Note: the PDK is modified. The flow below ran on IHP SG13G2 with a modified .lib file, in which the cells' delays, pin capacitances and power were randomly rescaled. The results are therefore not those of the original IHP SG13G2. The other PDK files (.lef, .gds, wire RC) are unchanged.

### src/rtl/cache_mem_arbiter.sv
// Shares a single line-wide memory port between the I-cache miss path and the
// D-cache miss/writeback path. One line transaction is in flight at a time.
//
// state    | meaning
// ---------+-------------------------------------------------------------
// IDLE     | no transaction, sampling requests, round-robin on a tie
// SERVE_I  | I-cache line read command on the memory port
// SERVE_D  | D-cache line read or writeback command on the memory port
// RESP     | one-cycle completion pulse to the owner, then back to IDLE
module cache_mem_arbiter #(
    parameter int LINE_WIDTH  = 256,
    parameter int ADDR_WIDTH  = 32,
    parameter int OFFSET_BITS = 5
) (
    input  logic                  clk,
    input  logic                  rst,
    input  logic                  i_read,
    input  logic [ADDR_WIDTH-1:0] i_address,
    output logic                  i_resp,
    output logic [LINE_WIDTH-1:0] i_rdata,
    input  logic                  d_read,
    input  logic                  d_write,
    input  logic [ADDR_WIDTH-1:0] d_address,
    input  logic [LINE_WIDTH-1:0] d_wdata,
    output logic                  d_resp,
    output logic [LINE_WIDTH-1:0] d_rdata,
    output logic                  pmem_read,
    output logic                  pmem_write,
    output logic [ADDR_WIDTH-1:0] pmem_address,
    output logic [LINE_WIDTH-1:0] pmem_wdata,
    input  logic [LINE_WIDTH-1:0] pmem_rdata,
    input  logic                  pmem_resp,
    output logic                  busy
);

    typedef enum logic [1:0] {IDLE, SERVE_I, SERVE_D, RESP} state_t;

    // Clears the byte-offset bits so the memory always sees a line-aligned address.
    localparam logic [ADDR_WIDTH-1:0] LINE_MASK =
        {{(ADDR_WIDTH-OFFSET_BITS){1'b1}}, {OFFSET_BITS{1'b0}}};

    state_t                state;
    state_t                state_next;
    logic                  last_grant;   // 0 = I side, 1 = D side
    logic                  owner;        // side of the transaction in flight
    logic                  is_write;
    logic [ADDR_WIDTH-1:0] addr_q;
    logic [LINE_WIDTH-1:0] wdata_q;
    logic [LINE_WIDTH-1:0] rdata_q;
    logic                  d_req;
    logic                  grant_valid;
    logic                  grant_d;
    logic                  serving;

    assign d_req   = d_read | d_write;
    assign serving = (state == SERVE_I) || (state == SERVE_D);

    // Next-state and grant decision; a tie goes to the side that did not win last.
    always_comb begin
        state_next  = state;
        grant_valid = 1'b0;
        grant_d     = 1'b0;
        case (state)
            IDLE: begin
                if (i_read && d_req) begin
                    grant_valid = 1'b1;
                    grant_d     = ~last_grant;
                end else if (i_read) begin
                    grant_valid = 1'b1;
                end else if (d_req) begin
                    grant_valid = 1'b1;
                    grant_d     = 1'b1;
                end
                if (grant_valid) begin
                    state_next = grant_d ? SERVE_D : SERVE_I;
                end
            end
            SERVE_I, SERVE_D: begin
                if (pmem_resp) begin
                    state_next = RESP;
                end
            end
            RESP:    state_next = IDLE;
            default: state_next = IDLE;
        endcase
    end

    // State register.
    always_ff @(posedge clk or negedge rst) begin
        if (!rst) begin
            state <= IDLE;
        end else begin
            state <= state_next;
        end
    end

    // Latch the command at grant and the read line at completion; later input
    // changes from the owner are deliberately ignored.
    always_ff @(posedge clk or negedge rst) begin
        if (!rst) begin
            last_grant <= 1'b0;
            owner      <= 1'b0;
            is_write   <= 1'b0;
            addr_q     <= '0;
            wdata_q    <= '0;
            rdata_q    <= '0;
        end else begin
            if ((state == IDLE) && grant_valid) begin
                owner      <= grant_d;
                last_grant <= grant_d;
                // read+write both high from the D side resolves to a writeback
                is_write   <= grant_d & d_write;
                addr_q     <= (grant_d ? d_address : i_address) & LINE_MASK;
                wdata_q    <= d_wdata;
            end
            if (serving && pmem_resp) begin
                rdata_q <= is_write ? '0 : pmem_rdata;
            end
        end
    end

    assign pmem_read    = serving & ~is_write;
    assign pmem_write   = serving & is_write;
    assign pmem_address = serving ? addr_q : '0;
    assign pmem_wdata   = (serving && is_write) ? wdata_q : '0;
    assign i_resp       = (state == RESP) & ~owner;
    assign d_resp       = (state == RESP) & owner;
    assign i_rdata      = i_resp ? rdata_q : '0;
    assign d_rdata      = d_resp ? rdata_q : '0;
    assign busy         = (state != IDLE);

endmodule
### config.mk
export PLATFORM = ihp-sg13g2
export DESIGN_NAME = cache_mem_arbiter
export DESIGN_NICKNAME = d
export VERILOG_FILES = /design/src/rtl/cache_mem_arbiter.sv
export SDC_FILE = /design/constraint.sdc
export NUM_CORES = 1
export LEC_CHECK = 0
export BUFFER_PORTS_ARGS = -buffer_cell sg13g2_buf_4
export CAP_MARGIN = 0
export CORE_AREA = 20 20 451 454
export CTS_BUF_LIST = sg13g2_buf_8
export DETAILED_ROUTE_END_ITERATION = 8
export DIE_AREA = 0 0 471 474
export LIB_FILES = /design/modified/sg13g2_stdcell_typ_1p20V_25C.lib
export PLACE_DENSITY = 0.57
export SLEW_MARGIN = 0
export SYNTH_ARGS = -nofsm -noshare
export SYNTH_HDL_FRONTEND = slang
export SYNTH_SLANG_ARGS = --single-unit
export TNS_END_PERCENT = 10
### constraint.sdc
create_clock -name clk -period 4.3 [get_ports clk]
set_input_delay 0.645 -clock clk [delete_from_list [all_inputs] [get_ports clk]]
set_output_delay 0.645 -clock clk [all_outputs]
set_load 0.005 [all_outputs]
### ihp-sg13g2_excerpts/config.mk
# Excerpt of ihp-sg13g2/config.mk
# A value set with ?= is a default, which the design's own settings replace.
export DONT_USE_CELLS += \
sg13g2_lgcp_1 \
sg13g2_sighold \
sg13g2_slgcp_1 \
sg13g2_dfrbp_2
export MIN_ROUTING_LAYER    ?= Metal2
export MAX_ROUTING_LAYER    ?= Metal5
### ihp-sg13g2_excerpts/tech.lef
# Excerpt of ihp-sg13g2/lef/sg13g2_tech.lef
LAYER Metal2
  TYPE ROUTING ;
  DIRECTION VERTICAL ;
  PITCH 0.48 ;
  WIDTH 0.20 ;
END Metal2
LAYER Metal3
  TYPE ROUTING ;
  DIRECTION HORIZONTAL ;
  PITCH 0.42 ;
  WIDTH 0.20 ;
END Metal3
LAYER Metal4
  TYPE ROUTING ;
  DIRECTION VERTICAL ;
  PITCH 0.48 ;
  WIDTH 0.20 ;
END Metal4
LAYER Metal5
  TYPE ROUTING ;
  DIRECTION HORIZONTAL ;
  PITCH 0.42 ;
  WIDTH 0.20 ;
END Metal5
# Excerpt of ihp-sg13g2/lef/sg13g2_stdcell.lef
SITE CoreSite
  CLASS CORE ;
  SIZE 0.48 BY 3.78 ;
END CoreSite
### ihp-sg13g2_excerpts/setRC.tcl
# Excerpt of ihp-sg13g2/setRC.tcl
# kohm/um and pF/um, for estimates until the routed wires are extracted.
set_layer_rc -layer Metal2 -resistance 2.53519E-03 -capacitance 1.69121E-04
set_layer_rc -layer Metal3 -resistance 1.54329E-03 -capacitance 1.82832E-04
set_layer_rc -layer Metal4 -resistance 6.31424E-04 -capacitance 1.66454E-04
set_layer_rc -layer Metal5 -resistance 6.84051E-04 -capacitance 8.57431E-05
set_wire_rc -signal -resistance 2.07259E-03 -capacitance 1.73072E-04
set_wire_rc -clock -resistance 2.48603E-03 -capacitance 1.44812E-04
### ihp-sg13g2_excerpts/modified/cells.lib
/* modified .lib: these are not the original PDK's values */
/* An excerpt, not the whole library; the values are the modified ones that the flow read. It holds,
   for a selection of cell families, the type with the most instances after synthesis (run 1). Some
   cells of the worst setup path after synthesis (run 1) are included. Delay tables are given for
   some arcs of that path, cut to the rows and columns near its slews and loads. Where several
   tables fit an arc's edges, the slowest sets its delay; tables that set no delay on this path are
   left out. The other tables are samples, cut to their first index points. Everything else is left
   out. */
/* /design/modified/sg13g2_stdcell_typ_1p20V_25C.lib (modified) */
library (sg13g2_stdcell_typ_1p20V_25C) {
  delay_model : table_lookup;
  capacitive_load_unit (1,pf);
  leakage_power_unit : "1pW";
  time_unit : "1ns";
  voltage_unit : "1V";
  nom_voltage : 1.2;
  power_lut_template (POWER_7x7ds1) {
    variable_1 : input_transition_time;
    variable_2 : total_output_net_capacitance;
  }
  lu_table_template (TIMING_DELAY_7x7ds1) {
    variable_1 : input_net_transition;
    variable_2 : total_output_net_capacitance;
  }
  power_lut_template (passive_POWER_7x1ds1) {
    variable_1 : input_transition_time;
  }
  cell (sg13g2_a22oi_1) {
    area : 10.8486;
    cell_leakage_power : 181.913;
    pin (Y) {
      direction : "output";
      function : "!((A1*A2)+(B1*B2))";
      timing () {
        related_pin : "A1";
        timing_sense : negative_unate;
        timing_type : combinational;
        cell_rise (TIMING_DELAY_7x7ds1) {
          index_1 ("0.0186, 0.0966, 0.174");
          index_2 ("0.001, 0.0234");
          values ( \
            "0.0816537, 0.28018", \
            "0.123862, 0.330473", \
            "0.148962, 0.372334" \
          );
        }
      }
    }
    pin (A1) {
      direction : "input";
      capacitance : 0.00328983;
    }
    pin (A2) {
      direction : "input";
      capacitance : 0.00328143;
    }
    pin (B1) {
      direction : "input";
      capacitance : 0.00322014;
    }
    pin (B2) {
      direction : "input";
      capacitance : 0.00319631;
    }
  }
  cell (sg13g2_and2_1) {
    area : 9.072;
    cell_leakage_power : 211.919;
    pin (X) {
      direction : "output";
      function : "(A*B)";
      timing () {
        related_pin : "B";
        timing_sense : positive_unate;
        timing_type : combinational;
        cell_rise (TIMING_DELAY_7x7ds1) {
          index_1 ("0.0186, 0.0966, 0.174");
          index_2 ("0.001, 0.0234, 0.039");
          values ( \
            "0.124013, 0.244487, 0.32077", \
            "0.178118, 0.299975, 0.376355", \
            "0.215005, 0.338958, 0.415438" \
          );
        }
      }
      internal_power () {
        related_pin : "B";
        rise_power (POWER_7x7ds1) {
          index_1 ("0.0186, 0.0966, 0.174");
          index_2 ("0.001, 0.0234");
          values ( \
            "0.0120783, 0.0127004", \
            "0.0116973, 0.0122542", \
            "0.0116279, 0.0120921" \
          );
        }
      }
    }
    pin (A) {
      direction : "input";
      capacitance : 0.00272054;
    }
    pin (B) {
      direction : "input";
      capacitance : 0.00271365;
    }
  }
  cell (sg13g2_buf_2) {
    area : 9.072;
    cell_leakage_power : 348.566;
    pin (X) {
      direction : "output";
      function : "A";
    }
    pin (A) {
      direction : "input";
      capacitance : 0.00324788;
    }
  }
  cell (sg13g2_buf_4) {
    area : 14.5152;
    pin (X) {
      direction : "output";
      function : "A";
      timing () {
        related_pin : "A";
        timing_sense : positive_unate;
        timing_type : combinational;
        cell_rise (TIMING_DELAY_7x7ds1) {
          index_1 ("0.0186, 0.0966");
          index_2 ("0.001, 0.0936");
          values ( \
            "0.0907043, 0.187484", \
            "0.144079, 0.242373" \
          );
        }
      }
    }
    pin (A) {
      direction : "input";
      capacitance : 0.00459067;
    }
  }
  cell (sg13g2_dfrbpq_1) {
    area : 48.9888;
    cell_leakage_power : 755.564;
    pin (Q) {
      direction : "output";
      function : "IQ";
      timing () {
        related_pin : "CLK";
        timing_sense : non_unate;
        timing_type : rising_edge;
        cell_rise (TIMING_DELAY_7x7ds1) {
          index_1 ("0.0186, 0.0966");
          index_2 ("0.001, 0.0234, 0.039");
          values ( \
            "0.26573, 0.376645, 0.450282", \
            "0.329601, 0.441493, 0.515328" \
          );
        }
      }
    }
    pin (CLK) {
      direction : "input";
      capacitance : 0.00238192;
      internal_power () {
        rise_power (passive_POWER_7x1ds1) {
          index_1 ("0.0186, 0.0966, 0.174");
          values ( \
            "0.017233, 0.0166304, 0.0166716" \
          );
        }
      }
    }
    pin (D) {
      direction : "input";
      capacitance : 0.00122087;
    }
    pin (RESET_B) {
      direction : "input";
      capacitance : 0.00437453;
    }
    ff (IQ,IQN) {
      clear : "RESET_B'";
      clocked_on : "CLK";
      next_state : "D";
    }
  }
  cell (sg13g2_inv_1) {
    area : 5.4432;
    cell_leakage_power : 102.065;
    pin (Y) {
      direction : "output";
      function : "!(A)";
      timing () {
        related_pin : "A";
        timing_sense : negative_unate;
        timing_type : combinational;
        cell_rise (TIMING_DELAY_7x7ds1) {
          index_1 ("0.0186, 0.0966, 0.174");
          index_2 ("0.001, 0.0234");
          values ( \
            "0.0275567, 0.113762", \
            "0.0533768, 0.170688", \
            "0.0662755, 0.21578" \
          );
        }
      }
    }
    pin (A) {
      direction : "input";
      capacitance : 0.00369901;
    }
  }
  cell (sg13g2_mux2_1) {
    area : 18.144;
    cell_leakage_power : 428.63;
    pin (X) {
      direction : "output";
      function : "(!S*A0)+(S*A1)";
      timing () {
        related_pin : "A0";
        timing_sense : positive_unate;
        timing_type : combinational;
        cell_rise (TIMING_DELAY_7x7ds1) {
          index_1 ("0.0186, 0.0966, 0.174");
          index_2 ("0.001, 0.0234");
          values ( \
            "0.108867, 0.206182", \
            "0.157805, 0.255578", \
            "0.191107, 0.290111" \
          );
        }
      }
      internal_power () {
        related_pin : "S";
        rise_power (POWER_7x7ds1) {
          index_1 ("0.0186, 0.0966");
          index_2 ("0.001, 0.0234");
          values ( \
            "0.0146136, 0.0152264", \
            "0.0144665, 0.0150482" \
          );
        }
      }
    }
    pin (A0) {
      direction : "input";
      capacitance : 0.00297519;
    }
    pin (A1) {
      direction : "input";
      capacitance : 0.00308653;
    }
    pin (S) {
      direction : "input";
      capacitance : 0.00540383;
    }
  }
  cell (sg13g2_nand2_1) {
    area : 7.2576;
    cell_leakage_power : 136.493;
    pin (Y) {
      direction : "output";
      function : "!(A*B)";
      timing () {
        related_pin : "A";
        timing_sense : negative_unate;
        timing_type : combinational;
        cell_rise (TIMING_DELAY_7x7ds1) {
          index_1 ("0.0186, 0.0966, 0.174");
          index_2 ("0.001, 0.0234, 0.039");
          values ( \
            "0.0327139, 0.125079, 0.187338", \
            "0.0629361, 0.186499, 0.250979", \
            "0.0780182, 0.235164, 0.307345" \
          );
        }
      }
    }
    pin (A) {
      direction : "input";
      capacitance : 0.00317452;
    }
    pin (B) {
      direction : "input";
      capacitance : 0.00327593;
    }
  }
  cell (sg13g2_nor2_2) {
    area : 10.8864;
    cell_leakage_power : 199.033;
    pin (Y) {
      direction : "output";
      function : "!(A+B)";
      timing () {
        related_pin : "A";
        timing_sense : negative_unate;
        timing_type : combinational;
        cell_rise (TIMING_DELAY_7x7ds1) {
          index_1 ("0.0186, 0.0966, 0.174");
          index_2 ("0.001, 0.0234");
          values ( \
            "0.0590919, 0.159305", \
            "0.0940921, 0.205347", \
            "0.111886, 0.241095" \
          );
        }
      }
    }
    pin (A) {
      direction : "input";
      capacitance : 0.00539709;
    }
    pin (B) {
      direction : "input";
      capacitance : 0.00521202;
    }
  }
  cell (sg13g2_o21ai_1) {
    area : 9.072;
    cell_leakage_power : 248.214;
    pin (Y) {
      direction : "output";
      function : "!((A1+A2)*B1)";
      timing () {
        related_pin : "A1";
        timing_sense : negative_unate;
        timing_type : combinational;
        cell_rise (TIMING_DELAY_7x7ds1) {
          index_1 ("0.0186, 0.0966");
          index_2 ("0.001, 0.0234, 0.039");
          values ( \
            "0.0922413, 0.308605, 0.456758", \
            "0.131581, 0.353324, 0.501867" \
          );
        }
      }
    }
    pin (A1) {
      direction : "input";
      capacitance : 0.00320297;
    }
    pin (A2) {
      direction : "input";
      capacitance : 0.00317357;
    }
    pin (B1) {
      direction : "input";
      capacitance : 0.00304915;
    }
  }
  cell (sg13g2_or2_1) {
    area : 9.072;
    cell_leakage_power : 134.427;
    pin (X) {
      direction : "output";
      function : "(A+B)";
      timing () {
        related_pin : "A";
        timing_sense : positive_unate;
        timing_type : combinational;
        cell_rise (TIMING_DELAY_7x7ds1) {
          index_1 ("0.0186, 0.0966");
          index_2 ("0.001, 0.0234, 0.039");
          values ( \
            "0.107097, 0.232448, 0.314971", \
            "0.177708, 0.304053, 0.386677" \
          );
        }
      }
    }
    pin (A) {
      direction : "input";
      capacitance : 0.00212313;
    }
    pin (B) {
      direction : "input";
      capacitance : 0.00197552;
    }
  }
  cell (sg13g2_tielo) {
    area : 7.2576;
    cell_leakage_power : 50.9062;
    pin (L_LO) {
      direction : "output";
      function : "0";
    }
  }
  cell (sg13g2_xor2_1) {
    area : 14.5152;
    cell_leakage_power : 292.011;
    pin (X) {
      direction : "output";
      function : "(A^B)";
      timing () {
        related_pin : "B";
        timing_sense : positive_unate;
        timing_type : combinational;
        when : "!A";
        cell_rise (TIMING_DELAY_7x7ds1) {
          index_1 ("0.0186, 0.0966, 0.174");
          index_2 ("0.001, 0.0234");
          values ( \
            "0.12202, 0.331456", \
            "0.173067, 0.386043", \
            "0.207773, 0.420873" \
          );
        }
      }
    }
    pin (A) {
      direction : "input";
      capacitance : 0.00511329;
    }
    pin (B) {
      direction : "input";
      capacitance : 0.00457069;
    }
  }
}
Results with the modified .lib:
* Yosys cells after proc, flatten, opt, wreduce, memory -nomap -nowiden
Index checks and enable logic that the tools add are counted.
Cells by class: mux-type cells 19, bitwise operators 8, reductions and logical operators 9, eq/ne operators 5
Operator list (number):
- 256-bit 2-to-1 mux | 4
- 32-bit 2-to-1 mux | 2
- 1-bit 2-to-1 mux | 9
- 2-bit 2-to-1 mux | 3
- 2-bit one-hot mux with 3 select lines | 1
- 1-bit bitwise AND | 5
- 2-bit == test, second input constant | 2
- 1-bit logical AND | 4
- 2-bit inequality test, second input constant | 2
- 2-bit by 1-bit == test with 1-bit output, second input constant | 1
- 2-bit zero test | 1
- 1-bit inverter | 2
- 2-bit AND reduction | 1
- 2-bit nonzero test | 1
- 2-bit OR reduction | 1
- 1-bit logical OR | 1
- 1-bit OR | 1
Storage, ports and cells: output and inout bits 805, register bits after elaboration 543, word-level logic and storage cells 47

* Longest topological paths before layout
Gate-level depths: netlist (run 1).
depth after elaboration 8, depth in mapped cells 8

* Worst setup path after synthesis (run 1)
Ideal clock, no wire load.
path kind register -> output, start point reg state[0], end point out pmem_wdata[100], arrival time 1.487 ns, slack 2.168 ns, stages on the path, launching flop included 8, cells stage by stage dfrbpq_1 buf_8 xor2_1 and2_1 buf_4 buf_8 buf_8 and2_1
On the way: word-level cells in the longest chain between the ends 4, elaborated cells on any way between the ends 5, classes of those cells 2 x eq/ne; 1 x mux; 2 x reduce/logical
Ends and longest elaborated chain:
- start, declared | line 42 | state_t state;
- start signal, assigned | line 93 | state <= state_next;
- 2-bit by 1-bit == test with 1-bit output or 2-bit == test (tied branches) | line 56 | assign serving = (state == SERVE_I) || (state == SERVE_D);
- 1-bit logical OR * | line 56
- 1-bit logical AND * | line 125 | assign pmem_wdata = (serving && is_write) ? wdata_q : '0;
- 256-bit 2-to-1 mux * | line 125
- end, declared | line 30 | output logic [LINE_WIDTH-1:0] pmem_wdata,
Every way passes the cells marked *; elsewhere a longest branch is shown, timed or not.

* Worst setup path in the final report (run 1)
start point reg state[0], end point out d_rdata[91]
On the way: word-level cells in the longest chain between the ends 3
Ends and longest elaborated chain:
- 2-bit == test | line 127 | assign d_resp = (state == RESP) & owner;
- 1-bit bitwise AND | line 127
- 256-bit 2-to-1 mux | line 129 | assign d_rdata = d_resp ? rdata_q : '0;
- end, declared | line 26 | output logic [LINE_WIDTH-1:0] d_rdata,
Every way passes these cells.

* Use of the excerpt's cells after synthesis (run 1)
Cells by type:
- and2_1 | number 796, area 7221.3 µm²
- dfrbpq_1 | number 543, area 26600.9 µm²
- mux2_1 | number 310, area 5624.6 µm²
- nand2_1 | number 264, area 1916.0 µm²
- o21ai_1 | number 257, area 2331.5 µm²
- buf_2 | number 83, area 753.0 µm²
- buf_4 | number 65, area 943.5 µm²
- xor2_1 | number 1, area 14.5 µm²
- nor2_2 | number 1, area 10.9 µm²
- a22oi_1 | number 1, area 10.8 µm²
- or2_1 | number 1, area 9.1 µm²
- tielo | number 1, area 7.3 µm²
- inv_1 | number 1, area 5.4 µm²
- other types (8) | number 338, area 3398.4 µm²
- total | number 2662, area 48847.2 µm²

* Slew, load and delay along the worst setup path after synthesis (run 1)
Ideal clock, no wire load.
Start of the path: path kind register -> output, clock arrival at the launching flip-flop 0.0000 ns
Arcs:
- dfrbpq_1 | arc CLK -> Q, edge in and out rise -> rise, slew at the input 0.0000 ns, load capacitance 0.0108 pF, arc delay 0.2989 ns
- buf_8 | arc A -> X, edge in and out rise -> rise, slew at the input 0.0931 ns, load capacitance 0.0254 pF, arc delay 0.1301 ns
- xor2_1 | arc B -> X, edge in and out rise -> rise, slew at the input 0.0377 ns, load capacitance 0.0095 pF, arc delay 0.2141 ns
- and2_1 | arc B -> X, edge in and out rise -> rise, slew at the input 0.1738 ns, load capacitance 0.0048 pF, arc delay 0.2359 ns
- buf_4 | arc A -> X, edge in and out rise -> rise, slew at the input 0.0646 ns, load capacitance 0.0390 pF, arc delay 0.1623 ns
- buf_8 | arc A -> X, edge in and out rise -> rise, slew at the input 0.0724 ns, load capacitance 0.1080 pF, arc delay 0.1590 ns
- buf_8 | arc A -> X, edge in and out rise -> rise, slew at the input 0.0864 ns, load capacitance 0.0277 pF, arc delay 0.1272 ns
- and2_1 | arc B -> X, edge in and out rise -> rise, slew at the input 0.0387 ns, load capacitance 0.0050 pF, arc delay 0.1596 ns
At the end point: arrival time 1.4870 ns, required time 3.6550 ns, slack 2.1680 ns

Results with the modified .lib:
==> results of run 1 <==
-- registers in the layout, summed over array words and instances (netlist names) --
signal,flops
rdata_q,256
wdata_q,256
addr_q,27
state,2
is_write,1
owner,1
-- power by group through the flow --
stage / logic (mW) / clock network (mW) / registers, mW
2_1_floorplan: 6.11 / 0 / 16.4
3_3_place_gp: 10.1 / 0 / 17.1
3_5_place_dp: 10.2 / 0 / 17.1
4_1_cts: 10.2 / 3.61 / 17.0
5_1_grt: 10.9 / 3.78 / 17.2
6_report: 10.1 / 3.58 / 17.0
-- cell usage after synthesis (all sizes together) --
| library cell | number | area, µm² |
|---|---|---|
| nand2b | 259 | 2350 |
| dfrbpq | 543 | 26600 |
| o21ai | 257 | 2330 |
| nand3b | 1 | 12.7 |
| and2 | 796 | 7220 |
| and3 | 1 | 12.7 |
| xor2 | 1 | 14.5 |
| or2 | 1 | 9.07 |
| mux2 | 310 | 5620 |
| tielo | 1 | 7.26 |
| inv | 1 | 5.44 |
| buf | 220 | 2680 |
| nand2 | 264 | 1920 |
| nand3 | 3 | 27.2 |
| nor2 | 2 | 18.1 |
| a22oi | 1 | 10.8 |
| nor2b | 1 | 9.07 |
-- tightest hold or removal path: stages --
cell	delay, ps
buf_4	70
nand2b_1	50
o21ai_1	70
-- cells by family after synthesis --
family                    Yosys count  synth area share [%]
other                               1                0.0149
and+or+nand+nor                  1328                  23.7
xor gates and xnor gates            1                0.0297
buffers and inverters             221                  5.49
DFF                               543                  54.5
muxes                             310                  11.5
AOI/OAI and AO/OA                 258                  4.80
-- layout by cell type, fill, tap and decap left out, types with 19 or more instances in the layout --
master	instances
buf_8	101
buf_2	19
and2_1	796
mux2_1	310
buf_1	380
dfrbpq_1	543
nand2_1	264
buf_4	1379
o21ai_1	257
nand2b_1	259
-- layout make-up --
type | instances | area [µm²]
Fill cell | 11652 | 114000
Sequential cell | 543 | 26600
Timing Repair Buffer | 1782 | 23100
Multi-Input combinational cell | 1897 | 19600
Clock buffer | 98 | 2310
Tie cell | 5 | 36.3
Clock inverter | 4 | 21.8
Antenna cell | 4 | 21.8
Inverter | 1 | 5.44
-- how the worst max path moves through the flow --
stage               slack, ps  cells past startpoint         endpoint      from
floorplan                2170                      7  pmem_wdata[100]  state[0]
global placement         1090                      7      d_rdata[89]  state[0]
detailed placement       1110                      7      d_rdata[89]  state[0]
CTS                       430                      7      d_rdata[91]  state[0]
global route              250                      7      d_rdata[91]  state[1]
finish                    590                      7      d_rdata[91]  state[0]
-- metrics by stage --
| step | instance area (µm²) | cells |
|---|---|---|
| 2_1_floorplan | 48900 | 2666 |
| 5_1_grt | 71600 | 4330 |
| 6_report | 71600 | 4334 |
| 3_3_place_gp | 69200 | 4225 |
| 3_5_place_dp | 69300 | 4228 |
| 4_1_cts | 71600 | 4330 |
-- routing by layer --
metal   up-vias  track usage, %  wire, µm
Metal4        8           0.142      4330
Metal3      344            19.2     94400
Metal2    11797            26.4    103000
Metal1    12308               -         -
Metal5        -               0        57
==> metrics, run 1 <==
outcome=finished, violations left; failing checks=max-fanout violations; clock share of power=11.7%; Via density=5.64; Hold Crit Class=input port to register; gr usage total=11.3%; Fin Hold WS=336 ps; H-tree levels=4; worst setup slack after layout=594 ps; I/O pin total=1,387; Worst Tran Pin Value=671 ps; hold endpoint=rdata_q[150]; post-DR wirelength/cell=46.5 µm; post-cts repair resize count=0; DRT iter0 DRCs=1,181; pwr/cell area=428 nW/µm²; Slew Limit Fails=0; Leakage Power=7820 nW; Syn Inst Count=2,662; post-synth cell types=21; combinational fraction of design power=33.0%; Period minus WS final=3710 ps; area grow syn2layout=46.6%; routability congestion estimate=0.655; port buffer count=1,371; Max Cap Viol=0; Core Region=186,000 µm²; Place WS=1110 ps; sw frac=20.8%; crit path DAT=3060 ps; Util after Layout=38.6%; RSZ-0062 raised after global routing=no; Rel. slew slack=73.2%; max-fanout violation count=2; final worst path period share=86.2%; detailed-route DRC error count=0; Cell Area, Synth=48,800 µm²; global-route wire length before repair=263 mm; post-synthesis sequential area ratio=54.5%; Worst R2R Setup Slack=1230 ps; critical path class=register to output port; Via Count=24,457; antenna violations before repair=5; reg2reg end=rdata_q[105]; VDD IR-drop max=13,200 µV; Clock Tree Buf Depth=3; register share of total power=55.3%; Hold Crit Depth=3; worst reg2reg path depth=9; Worst Hold Launch=pmem_rdata[150]; Clock transition at path regs=40 ps; Die X=471 µm; Hold Buf Count CTS=0; clock sink count=543; Post-Route WL=202 mm; GRT Residual Overflow=0; die footprint=223,000 µm²; vias in the first global route=26,274; post-route ant nets=0; # Taps=0; Detailed Routing Iterations Pass 1=6; Die Y=474 µm; slowest cell on the critical path=and3_2; synthesized flop and latch total=543; CTS tree=built; Pwr Total=30.7 mW; P_int=24.3 mW; Clock Root Buffer=buf_8; Total Neg Setup Slack=0 ps; cell mode on critical path=buf_1; largest net degree at the start of global routing=17; setup violators final=0; Starting Density=26.3%; total CTS buffers=86; max frequency=0.270 GHz; post-CTS setup buffer count=0; CP Launch Type=register; CP top delay family=buffers and inverters; share of cells above drive strength 1=34.7%; P_sw=6.37 mW; CP cell instances=and3_2, buf_4, buf_1, buf_1, buf_1, and2_1, buf_4; YS warnings=1; Worst Clk Skew=18.3 ps; final count of hold timing violations=0; Synth Area per Inst=18.3 µm²; crit path buf inv count=5; FF-to-FF Start=state[1]; num rows=114; worst skew pair latency=560 ps; nets=4,898; CP required=3650 ps; CP Capture Type=output port; max incr delay on CP=630 ps; HPWL Detailed=178 mm; Crit Path Max Fanout=8
(Power assumes the default switching activity.)
==> inputs of run 2 (changes only) <==
clock period = 3.6 ns   (was 4.3 ns; I/O delays follow)
Results with the modified .lib:
==> run 2 against run 1 <==
- clock power rose by 19%
- the flow still finishes with violations (max-fanout violations)
- highest routed layer unchanged
- largest power group unchanged
- critical path depth up 4
- critical endpoint is now pmem_address[24]
- total power up 20%
- critical path type unchanged
- core utilization rose by 0.18 points
- clock-buffer cell count did not move
- sequential cell count unchanged
- cell count grew 0.48%
==> metrics, run 2 (synthesis results as in run 1) <==
share of cells above drive strength 1=34.9% (was 34.7%); Die Y=474 µm (unchanged); Via Count=24,438 (was 24,457); Crit Path Max Fanout=8 (unchanged); post-DR wirelength/cell=46.5 µm (about the same); Util after Layout=38.8% (was 38.6%); Period minus WS final=3330 ps; HPWL Detailed=179 mm (was 178 mm); # Taps=0 (unchanged); critical path class=register to output port (unchanged); global-route wire length before repair=263 mm (about the same); cell mode on critical path=buf_1 (unchanged); post-route design area=71,900 µm² (was 71,600 µm²); CP cell instances=xor2_1, buf_1, buf_1, buf_1, buf_1, buf_1, buf_2, buf_1, buf_1, and2_1, buf_4 (was and3_2, buf_4, buf_1, buf_1, buf_1, and2_1, buf_4); H-tree levels=4 (unchanged); nets=4,924 (was 4,898); die footprint=223,000 µm² (unchanged); num rows=114 (unchanged); post-route ant nets=0 (unchanged); CP Capture Type=output port (unchanged); Leakage Power=7820 nW (about the same); crit path DAT=2790 ps (was 3060 ps); final count of hold timing violations=0 (unchanged); vias in the first global route=26,060 (was 26,274); Clock Root Buffer=buf_8 (unchanged); gr usage total=11.3% (about the same); Top Registers=rdata_q: 256 flops, wdata_q: 256 flops, addr_q: 27 flops (unchanged); clock sink count=543 (unchanged); CTS tree=built (unchanged); Slew Limit Fails=0 (unchanged); max-fanout violation count=1 (was 2); worst skew pair latency=580 ps (was 560 ps); Clock transition at path regs=50 ps (was 40 ps); area grow syn2layout=47.3% (was 46.6%); GRT Residual Overflow=0 (unchanged); Total Neg Setup Slack=0 ps (unchanged); routability congestion estimate=0.664 (was 0.655); Worst Tran Pin Value=630 ps (was 671 ps); RSZ-0062 raised after global routing=yes (was no); largest net degree at the start of global routing=17 (unchanged); Core Region=186,000 µm² (unchanged); Clock Tree Buf Depth=3 (unchanged); Metal2 layer usage reported by global route=26.7% (was 26.4%); most common cell after layout, fill and taps aside=buf_4 (unchanged); Via density=5.61 (was 5.64); outcome=finished, violations left (unchanged); setup violators final=0 (unchanged); Hold Crit Class=input port to register (unchanged); Worst Clk Skew=26.6 ps (was 18.3 ps); CP required=3060 ps (was 3650 ps); total CTS buffers=86 (unchanged); Top Usage Layer GRT=Metal2 (unchanged); Metal3 Use GR=19.1% (was 19.2%); Pwr Total=36.9 mW (was 30.7 mW); VDD IR-drop max=12,200 µV (was 13,200 µV); Fill cells=11,660 (was 11,652); placed cell areas=69,600 µm² (was 69,300 µm²); Post-Route WL=203 mm (was 202 mm); antenna violations before repair=4 (was 5); max incr delay on CP=390 ps (was 630 ps); Max Cap Viol=0 (unchanged); DRT iter0 DRCs=1,206 (was 1,181); Rel. slew slack=74.9% (was 73.2%); failing checks=max-fanout violations (unchanged); slowest cell on the critical path=dfrbpq_2 (was and3_2); I/O pin total=1,387 (unchanged); CP top delay family=buffers and inverters (unchanged); Die X=471 µm (unchanged); port buffer count=1,371 (unchanged); Detailed Routing Iterations Pass 1=5 (was 6); max frequency=0.300 GHz; detailed-route DRC error count=0 (unchanged); pwr/cell area=512 nW/µm² (was 428 nW/µm²); most frequent cells in the layout=1,377 x buf_4, 795 x and2_1, 541 x dfrbpq_1 (was 1,379 x buf_4, 796 x and2_1, 543 x dfrbpq_1); antenna cells=0 (was 4); Starting Density=26.3% (unchanged); crit path buf inv count=9 (was 5); Hold Buf Count CTS=0 (unchanged); CP Launch Type=register (unchanged); Metal4 Use GR=0.0337% (was 0.142%); final worst path period share=92.6%
run 2: cell types whose count changed in the layout (fill, tap and decap cells not counted), sizes merged:
cell and change:
buf +26, antennanp -4, inv -1
run 2: worst min-delay path, stage by stage:
cell	delay, ps
buf_4	70
nand2b_1	50
o21ai_1	70
run 2: area by class of cell:
type	instances	area [µm²]	area share (%)
flip-flops and latches	543	26600	37.0
repair buffers	1808	23400	32.5
multi-input cells	1897	19600	27.2
clock buffers	98	2310	3.21
tie cells	5	36.3	0.0504
clock inverters	3	16.3	0.0227
inverters	1	5.44	0.00757
run 2: what timing repair did:
| item | in CTS | in global routing |
|---|---|---|
| pin swaps | 2 | 2 |
| setup buffers | 5 | 0 |
| resized for setup | 4 | 6 |
| endpoints found under the setup margin | 219 | 67 |
| hold endpoints to repair | 0 | 0 |
run 2: path summary, 6_finish.rpt:
check	start	endpoint	slack [ps]	cells past startpoint
setup / recovery	state[0]	pmem_address[24]	270	11
hold / removal	pmem_rdata[240]	rdata_q[240]	220	3
setup reg to reg	state[0]	rdata_q[15]	800	13
hold reg to reg	rdata_q[108]	rdata_q[108]	510	2
max in group asynchronous	rst	wdata_q[127]	1950	5
min in group asynchronous	rst	rdata_q[76]	610	2
run 2: power breakdown:
part           switching (mW)  internal, mW
logic                    4.46          7.80
registers                1.60          18.7
clock network            1.61          2.65
total                    7.67          29.2
run 2: stage by stage:
step	hold slack (ps)	instances	setup WS [ps]
3_5_place_dp	502	4250	-64.1
2_1_floorplan	463	2666	1570
3_3_place_gp	489	4248	421
4_1_cts	136	4356	38.4
5_1_grt	99.1	4355	-48.6
6_report	218	4355	266
run 2: layer usage:
layer / vias to the layer above / wire length (µm)
Metal5: - / 50
Metal4: 6 / 3160
Metal3: 324 / 94400
Metal2: 11760 / 105000
Metal1: 12348 / -
==> inputs of run 3 (changes only) <==
CORE_AREA = 30 30 449 452   (was 20 20 451 454)
DIE_AREA = 0 0 479 482   (was 0 0 471 474)
PLACE_DENSITY = 0.6   (was 0.57)
Results with the modified .lib:
==> run 3 against run 2 <==
- the flow still finishes with violations (max-fanout violations)
- sequential power about the same
- fmax increased by 0.33%
- sequential share of layout area increased by 0.083 points
- core utilization increased by 2.1 points
- die area increased by 3.4%
- combinational power about the same
- global-route usage increased by 0.66 points
- non-clock buffer count decreased by 2
- first-iteration DRC count increased by 16%
- final area decreased by 0.22%
- clock power about the same
- critical endpoint is now pmem_wdata[121]
- largest cell class unchanged
- largest power group unchanged
==> metrics, run 3 (synthesis results as in run 1) <==
Rel. slew slack=85.9% (was 74.9%); global-route wire length before repair=281 mm (was 263 mm); routability congestion estimate=0.676 (was 0.664); Max Cap Viol=0 (unchanged); CP required=3060 ps (about the same); max-fanout violation count=1 (unchanged); final count of hold timing violations=0 (unchanged); Slew Limit Fails=0 (unchanged); num rows=111 (was 114); max frequency=0.301 GHz (was 0.300 GHz); Period minus WS final=3320 ps (was 3330 ps); # Taps=0 (unchanged); Post-Route WL=223 mm (was 203 mm); post-route ant nets=0 (unchanged); CP cell instances=xor2_1, and2_2, buf_4, buf_1, buf_1, buf_1, and2_1, buf_4 (was xor2_1, buf_1, buf_1, buf_1, buf_1, buf_1, buf_2, buf_1, buf_1, and2_1, buf_4); Die Y=482 µm (was 474 µm); largest net degree at the start of global routing=17 (unchanged); Hold Crit Class=input port to register (unchanged); Worst Hold Launch=pmem_rdata[187] (was pmem_rdata[240]); Clock Root Buffer=buf_8 (unchanged); CP Launch Type=register (unchanged); Total Neg Setup Slack=0 ps (unchanged); nets=4,922 (was 4,924); cell mode on critical path=buf_1 (unchanged); Starting Density=27.8% (was 26.3%); DRT iter0 DRCs=1,403 (was 1,206); Detailed Routing Iterations Pass 1=5 (unchanged); Clock transition at path regs=50 ps (about the same); setup violators final=0 (unchanged); Post-Place Cells=4,248 (was 4,250); Pwr Total=37.0 mW (was 36.9 mW); Hold Buf Count CTS=0 (unchanged); port buffer count=1,371 (unchanged); outcome=finished, violations left (unchanged); gr usage total=12.0% (was 11.3%); detailed-route DRC error count=0 (unchanged); pwr/cell area=515 nW/µm² (was 512 nW/µm²); crit path DAT=2780 ps (was 2790 ps); hold endpoint=rdata_q[187] (was rdata_q[240]); antenna cells=0 (unchanged); Crit Path Max Fanout=8 (unchanged); Worst Tran Pin Value=353 ps (was 630 ps); HPWL Detailed=198 mm (was 179 mm); Util after Layout=40.9% (was 38.8%); Leakage Power=7280 nW (was 7820 nW); CP Capture Type=output port (unchanged); final worst path period share=92.3% (was 92.6%); area grow syn2layout=47.0% (was 47.3%); critical path class=register to output port (unchanged); antenna violations before repair=4 (unchanged); clock sink count=543 (unchanged); most frequent cells in the layout=1,377 x buf_4, 795 x and2_1, 541 x dfrbpq_1 (unchanged); Fill cells=10,852 (was 11,660); Final Instance Count excl. Fillers=4,352 (was 4,355); Top Registers=rdata_q: 256 flops, wdata_q: 256 flops, addr_q: 27 flops (unchanged); Worst R2R Setup Slack=950 ps (was 800 ps); I/O pin total=1,387 (unchanged); Die X=479 µm (was 471 µm); Worst Clk Skew=18.0 ps (was 26.6 ps); failing checks=max-fanout violations (unchanged); die footprint=231,000 µm² (was 223,000 µm²); Hold Crit Depth=3 (unchanged); Via Count=25,047 (was 24,438); share of cells above drive strength 1=34.8% (was 34.9%); register area=26,600 µm² (unchanged); Core Region=176,000 µm² (was 186,000 µm²); area of the multi-input gates=19,600 µm² (unchanged); crit path buf inv count=5 (was 9); worst skew pair latency=580 ps (about the same); slowest cell on the critical path=dfrbpq_2 (unchanged); FF-to-FF Start=state[0] (unchanged); reg2reg end=rdata_q[45] (was rdata_q[15]); H-tree levels=4 (unchanged); max incr delay on CP=390 ps (about the same); worst reg2reg path depth=9 (was 13); post-DR wirelength/cell=51.1 µm (was 46.5 µm); vias in the first global route=26,395 (was 26,060); CP top delay family=buffers and inverters (unchanged); total CTS buffers=86 (unchanged); most common cell after layout, fill and taps aside=buf_4 (unchanged); VDD IR-drop max=15,900 µV (was 12,200 µV); Clock Tree Buf Depth=3 (unchanged); Via density=5.76 (was 5.61); RSZ-0062 raised after global routing=no (was yes); GRT Residual Overflow=0 (unchanged); CTS tree=built (unchanged)
==> run 3: worst max path at each step <==
stage                        start              end  slack [ps]  cells past startpoint
after global placement    state[1]   pmem_wdata[80]         470                      7
after CTS                 state[0]     d_rdata[103]          90                      6
final                     state[0]  pmem_wdata[121]         280                      8
after global routing      state[0]  pmem_wdata[121]          30                      8
after detailed placement  state[1]   pmem_wdata[80]         400                      7
after floorplan           state[0]  pmem_wdata[100]        1570                      7
==> run 3: power breakdown <==
| group | internal, mW | switching [mW] |
|---|---|---|
| Sequential | 18.7 | 1.69 |
| Combinational | 7.67 | 4.62 |
| Clock | 2.63 | 1.64 |
==> run 3: timing repair <==
action,in CTS,in global routing
resized for setup,1,4
setup endpoints to repair,136,54
setup buffers,3,1
pin swaps,0,2
==> run 3: routing by layer <==
layer   vias up  wire length (µm)  track usage [%]
Metal2    12268            112000             27.5
Metal3      414            106000             20.7
Metal4       12              4810            0.285
Metal5        -               246           0.0337
Metal1    12353                 -                -
==> run 3: metrics by stage <==
| stage | hold slack [ps] | setup WS (ps) | area (µm²) |
|---|---|---|---|
| after floorplan | 463 | 1570 | 48900 |
| after global placement | 484 | 474 | 69400 |
| after detailed placement | 500 | 403 | 69400 |
| after CTS | 135 | 86.5 | 71800 |
| after global routing | 98.9 | 25.9 | 71800 |
| final | 220 | 277 | 71800 |
==> run 3: layout make-up <==
| class | instances | area share [%] |
|---|---|---|
| clock inverters | 3 | 0.0303 |
| flip-flops and latches | 543 | 37.1 |
| inverters | 1 | 0.00758 |
| repair buffers | 1806 | 32.4 |
| multi-input cells | 1897 | 27.2 |
| clock buffers | 97 | 3.19 |
| tie cells | 5 | 0.0506 |
==> run 3: tightest hold or removal path: cells and delay by family <==
kind,cells,cell delay (ps)
AOI/OAI and AO/OA,1,70
buffers and inverters,1,70
and+or+nand+nor,1,50
